## config.mk

```make
export PLATFORM = ihp-sg13g2
export DESIGN_NAME = fetch_stage
export DESIGN_NICKNAME = d
export VERILOG_FILES = /design/src/rtl/fetch_stage.sv
export SDC_FILE = /design/constraint.sdc
export NUM_CORES = 1
export LEC_CHECK = 0
export BUFFER_PORTS_ARGS = -buffer_cell sg13g2_buf_2
export CORE_MARGIN = 24
export CORE_UTILIZATION = 49
export CTS_BUF_LIST = sg13g2_buf_8 sg13g2_buf_16
export DETAILED_ROUTE_END_ITERATION = 10
export GPL_TIMING_DRIVEN = 1
export PLACE_DENSITY = 0.77
export SYNTH_ARGS = -nofsm -noshare
export SYNTH_HDL_FRONTEND = slang
export SYNTH_SLANG_ARGS = --single-unit
```

## constraint.sdc

```tcl
create_clock -name clk -period 4.95 [get_ports clk]
set_clock_uncertainty 0.05 [all_clocks]
set_input_delay 0.7425 -clock clk [delete_from_list [all_inputs] [get_ports clk]]
set_output_delay 0.7425 -clock clk [all_outputs]
set_load 0.02 [all_outputs]
```

## src/rtl/fetch_stage.sv

```systemverilog
// ============================================================================
// Module   : fetch_stage
// Function : 16-bit CPU instruction fetch.
//            Owns the PC, drives the imem request/ready handshake and owns
//            the IF/ID register.
// Config   : define FETCH_HALT_DETECT_EN to enable HLT detection (HALT state)
// Revision : 1.0  initial release
// ============================================================================
`default_nettype none

module fetch_stage (
   input  logic        clk,
   input  logic        rst,
   input  logic        stall_in,
   input  logic        flush_in,
   input  logic [15:0] branch_pc,
   output logic        imem_req,
   output logic [15:0] imem_addr,
   input  logic        imem_rdy,
   input  logic [15:0] imem_data,
   output logic [15:0] pc_out,
   output logic [15:0] ifid_instr,
   output logic [15:0] ifid_pc_plus2,
   output logic        ifid_valid,
   output logic        halted
);

`ifdef FETCH_HALT_DETECT_EN
   typedef enum logic [1:0] {FETCH = 2'd0, DRAIN = 2'd1, HALT = 2'd2} state_t;
`else
   typedef enum logic [1:0] {FETCH = 2'd0, DRAIN = 2'd1} state_t;
`endif

   state_t      state;
   logic [15:0] pc;
   logic [15:0] redirect;
   logic [15:0] target;
   logic [15:0] pc_plus2;

   assign target    = branch_pc & 16'hFFFE;
   assign pc_plus2  = pc + 16'd2;
   assign pc_out    = pc;
   assign imem_addr = pc;

`ifdef FETCH_HALT_DETECT_EN
   assign imem_req = (state != HALT);
   assign halted   = (state == HALT);
`else
   assign imem_req = 1'b1;
   assign halted   = 1'b0;
`endif

   always_ff @(posedge clk or posedge rst) begin
      if (rst) begin
         state         <= FETCH;
         pc            <= 16'h0000;
         redirect      <= 16'h0000;
         ifid_instr    <= 16'h0000;
         ifid_pc_plus2 <= 16'h0000;
         ifid_valid    <= 1'b0;
      end else begin
         case (state)
            FETCH: begin
               if (flush_in) begin
                  ifid_instr    <= 16'h0000;
                  ifid_pc_plus2 <= 16'h0000;
                  ifid_valid    <= 1'b0;
                  if (imem_rdy) begin
                     pc <= target;
                  end else begin
                     // memory still owes a response for pc; park the target
                     redirect <= target;
                     state    <= DRAIN;
                  end
               end else if (imem_rdy) begin
                  if (!stall_in) begin
                     ifid_instr    <= imem_data;
                     ifid_pc_plus2 <= pc_plus2;
                     ifid_valid    <= 1'b1;
`ifdef FETCH_HALT_DETECT_EN
                     if (imem_data[15:12] == 4'hF)
                        state <= HALT;
                     else
                        pc <= pc_plus2;
`else
                     pc <= pc_plus2;
`endif
                  end
               end else if (!stall_in) begin
                  ifid_instr    <= 16'h0000;
                  ifid_pc_plus2 <= 16'h0000;
                  ifid_valid    <= 1'b0;
               end
            end

            DRAIN: begin
               if (flush_in)
                  redirect <= target;
               if (flush_in || !stall_in) begin
                  ifid_instr    <= 16'h0000;
                  ifid_pc_plus2 <= 16'h0000;
                  ifid_valid    <= 1'b0;
               end
               if (imem_rdy) begin
                  pc    <= flush_in ? target : redirect;
                  state <= FETCH;
               end
            end

`ifdef FETCH_HALT_DETECT_EN
            HALT: begin
               if (flush_in || !stall_in) begin
                  ifid_instr    <= 16'h0000;
                  ifid_pc_plus2 <= 16'h0000;
                  ifid_valid    <= 1'b0;
               end
               if (flush_in) begin
                  pc    <= target;
                  state <= FETCH;
               end
            end
`endif

            default: state <= FETCH;
         endcase
      end
   end

endmodule

`default_nettype wire

```

======== Word level (Yosys, flattened, before mapping) ========
Cells that the tools add are included.
storage, ports and cells
  register bits ........................... 67
  input port bits ......................... 37
  output and inout port bits .............. 67
  logic and storage cells ................. 51
cells by class
  add/subtract/negate cells ............... 1
  eq/ne operators ......................... 7
  multiplexer cells ....................... 29
  reduce and logical (&&, ||, !) cells .... 8
operators by type and width
  kind                     count
  $mux W16                 15
  $pmux W16 S2             4
  $add A16 B2 Y16 const B  1
  $ne A2 B2 Y1 const B     5
  $reduce_and A3 Y1        3
  $mux W2                  3
  $mux W1                  5
  $pmux W2 S2              1
  $reduce_and A4 Y1        1
  $ne A3 B3 Y1 const B     1
  $eq A2 B1 Y1 const B     1
  $logic_not A2 Y1         1
  $pmux W1 S2              1
  $reduce_bool A2 Y1       1
  $logic_not A1 Y1         1
  $logic_or A1 B1 Y1       1

======== Logic depth before layout (Yosys ltp) ========
  depth after elaboration ................. 5
  depth in mapped cells ................... 7
  depth with buffers taken out ............ 4

======== Worst setup path after synthesis ========
OpenSTA, ideal clock, no wires.
  kind .................................... in2reg
  start point ............................. input flush_in
  end point ............................... register pc[2] (netlist: imem_addr[2])
  arrival ................................. 1.396 ns
  setup slack ............................. 3.382 ns
  cell stages on the path ................. 6
  path buffers ............................ 3
  cell sequence ........................... buf_4 -> nor2_2 -> a21o_1 -> buf_2 -> buf_2 -> mux2_1
on the way
  longest elaborated chain between the ends .. 3
  elaborated cells on any way between the ends .. 6
  those cells by class .................... eq/ne: 1; mux: 4; reduce/logical: 1
RTL lines
  item                    line  text
  start: declaration      15    input logic flush_in,
  $mux W16                -
  $mux W16                104   if (imem_rdy) begin
  $pmux W16 S2            62    case (state)
  end signal: assignment  69    pc <= target;
  end signal: assignment  86    pc <= pc_plus2;
  end signal: assignment  105   pc <= flush_in ? target : redirect;
  end: declaration        35    logic [15:0] pc;
Several ways; a longest one is shown, not always the timed one. The select of a mux whose other input is x is not followed.
A chain may end at the register's enable or synchronous reset.

======== Final worst setup path ========
  start point ............................. input flush_in
  end point ............................... register pc[10] (netlist: imem_addr[10])
The elaborated chain is that of the path after synthesis.

==> results.sh <==
export IMPL_wl_metal4_um=299
export IMPL_route_metal3_wl_um=6044
export IMPL_grt_antenna_before_repair=0
export IMPL_first_iter_violations=216
export IMPL_route_final_wire_length_um=13100
export IMPL_diodes=0
export IMPL_synth_largest_type_area_fraction_pct=54.42
export IMPL_grt_setup_unrepaired="false"
export IMPL_failed_checks="fanout limit"
export IMPL_final_cycle_share_pct=36.66
export IMPL_final_setup_tns_ns=0
export IMPL_floorplan_core_area_mm2=0.01163
export IMPL_critical_path_top_delay_family="simple AND/OR/NAND/NOR gates"
export IMPL_syn_num_nets=382
export IMPL_htreeDepth=4
export IMPL_vias_per_cell=6.059
export IMPL_holdPathEnd="redirect[0]"
export IMPL_worst_hold_path_type="flip-flop to flip-flop"
export IMPL_port_buffers=100
export IMPL_tritoncts="built"
export IMPL_drcViolationCount=0
export IMPL_metal2_length_um=6730
export IMPL_max_clock_buf_depth=2
export IMPL_clkSlewWorstSetupHoldPaths_ns=0.03
export IMPL_post_cts_repair_setup_buffers=0
export IMPL_period_minus_slack_ns=1.815
export IMPL_cp_data_arrival_time_ns=1.93
export IMPL_critical_path_reg2reg_startpoint="state[0]"
export IMPL_worst_endpoint_required_ns=5.06
export IMPL_critical_path_most_common_cell="buf_1"
export IMPL_final_cell_mix="buf_2 (100), dfrbpq_1 (66), nand2_1 (45)"
export IMPL_ir_worst_vdd_mv=6.799
export IMPL_critical_path_buf_inv_count=3
export IMPL_postSynthAreaPerCell_um2=17.22
export IMPL_worst_case_headroom_to_the_max_slew_limit_pct=84.08
export IMPL_synth_sequential_area_ratio_pct=54.42
export IMPL_drv_fanout=1
export IMPL_setup_viol=0
export IMPL_synth_top_area_cell="dfrbpq_1"
export IMPL_timing_final_max_slew_violations=0
export IMPL_placementRows=28
export IMPL_die_area_mm2=0.02500
export IMPL_min_delay_path_depth=1
export IMPL_critical_path_cell_chain="buf_2 -> nor2_2 -> nand3_1 -> buf_1 -> buf_1 -> or3_1 -> nand4_1"
export IMPL_share_of_post_route_cells_with_drive_strength_above_1_pct=25.69
export IMPL_floorplan_initialDensity_pct=51.08
export IMPL_detailedPlacementHpwl_um=10320
export IMPL_p_total_w=0.001708
export IMPL_ys_ff_latch=66
export IMPL_grt_ovfl_total=0
export IMPL_critPathCaptureType="flip-flop"
export IMPL_drt_pass1_iterations=4
export IMPL_grt_first_pass_wirelength_um=19800
export IMPL_synth_cell_area_mm2=0.005942
export IMPL_area_growth_pct=27.45
export IMPL_worstMarginPinSlew_ns=0.3993
export IMPL_drv_max_cap_violation_count=0
export IMPL_clock_root_buffer="buf_8"
export IMPL_grt_max_degree=17
export IMPL_die_w_um=158.1
export IMPL_synthCells=345
export IMPL_crit_path_top_delay_cell="nand3_1"
export IMPL_gp_routability_congestion=0.5307
export IMPL_boundaryPins=104
export IMPL_kind_of_launch_point_of_the_worst_setup_path="primary input"
export IMPL_drt_antenna_violating_nets=0
export IMPL_groute_usage_overall_pct=7.182
export IMPL_worst_r2r_cell_count=6
export IMPL_wire_per_inst_um=27.80
export IMPL_fmaxAchievable_mhz=551.1
export IMPL_total_leakage_power_nw=311.7
export IMPL_postCtsResizedCells=0
export IMPL_hold_path_startpoint="redirect[0]"
export IMPL_synth_area_leaders="dfrbpq_1 (54%), o21ai_1 (6.3%), nand2_1 (5.5%)"
export IMPL_layout_nets=496
export IMPL_cts_sinks=66
export IMPL_status="complete, but fails checks"
export IMPL_pwrdens_mw_per_mm2=225.5
export IMPL_mostFrequentLayoutCell="buf_2"
export IMPL_regToRegSetupSlack_ns=3.45
export IMPL_worstSkewPairLatency_ns=0.29
export IMPL_finalHoldViolations=0
export IMPL_worst_path_max_fanout=8
export IMPL_nWellTaps=0
export IMPL_vias=2854
export IMPL_r2r_endpoint="imem_addr[10]"
export IMPL_first_global_vias=2967
export IMPL_ys_types=34
export IMPL_synth_warning_count=1
export IMPL_worst_path_largest_cell_delay_ns=0.33
export IMPL_post_place_ws_ns=2.860
export IMPL_die_height_um=158.1
export IMPL_post_cts_hold_buffer_count=0
export IMPL_cts_buffers_inserted=17
export IMPL_critPathKind="primary input to flip-flop"
export IMPL_worst_slack_ns=3.136
## per-layer routing
metal	vias up	part of all wire [%]	global-route usage (%)
Metal4	2	2.3	0
Metal5	-	0.16	0
Metal1	1462	-	-
Metal3	59	46	11.76
Metal2	1331	51	17.62
## power by group
part           internal [W]  switching (W)
Clock              0.000491       0.000192
Sequential         0.000789      0.0000314
Combinational     0.0000826       0.000121
## how the worst max path moves through the flow
stage / startpoint / end / slack (ns) / cells after the start
2_1_floorplan: rst / ifid_instr[0] / 2.80 / 1
3_3_place_gp: flush_in / imem_addr[13] / 2.88 / 7
3_5_place_dp: flush_in / imem_addr[10] / 2.86 / 7
4_1_cts: flush_in / imem_addr[10] / 3.15 / 7
5_1_grt: flush_in / ifid_instr[15] / 3.05 / 7
6_report: flush_in / imem_addr[10] / 3.14 / 7
## cells by family (layout without fill, tap and decap cells)
family,count (synthesis),count (layout),share of synthesized area [%]
AO/OA/AOI/OAI,66,66,11.08
XOR/XNOR,7,7,1.710
buffers and inverters,65,191,8.275
flip-flops,66,66,54.42
multiplexers,17,17,5.191
other,2,2,0.2443
AND/OR/NAND/NOR,122,122,19.09
## synthesized netlist by cell type
cell / number
dfrbpq_1: 66
nand2_1: 45
o21ai_1: 41
buf_1: 26
inv_1: 25
mux2_1: 17
nand3_1: 17
a22oi_1: 13
nand4_1: 12
buf_2: 10
nand3b_1: 9
nor2_1: 8
or2_1: 7
xnor2_1: 6
a21o_1: 4
a21oi_1: 4
a221oi_1: 4
and2_1: 3
and3_1: 3
and4_1: 3
nand2b_1: 3
or3_1: 3
buf_4: 2
buf_8: 2
nor2b_1: 2
nor4_1: 2
nand2b_2: 1
nor2_2: 1
nor3_1: 1
nor3_2: 1
nor4_2: 1
tiehi: 1
tielo: 1
xor2_1: 1
## layout make-up
type / count / area (um2)
Clock buffer: 17 / 749.3
Sequential cell: 66 / 3233
Timing Repair Buffer: 135 / 1161
Inverter: 25 / 136.1
Clock inverter: 14 / 76.20
Fill cell: 562 / 4061
Multi-Input combinational cell: 212 / 2203
Tie cell: 2 / 14.52
## flip-flops by register name, summed over array words and instances, names as in the netlist
register	cells
ifid_instr	16
redirect	16
imem_addr	16
state	1
ifid_valid	1
ifid_pc_plus2	16
## stage by stage
step,utilization [%],instance area [um2],hold slack [ns],cells
finish,65.10,7573,0.2239,471
global route,65.10,7573,0.2362,471
CTS,65.10,7573,0.2275,471
detailed placement,58.00,6748,0.2191,440
global placement,58.00,6748,0.2148,440
floorplan,-,5942,0.2045,345
(Power assumes the default switching activity.)
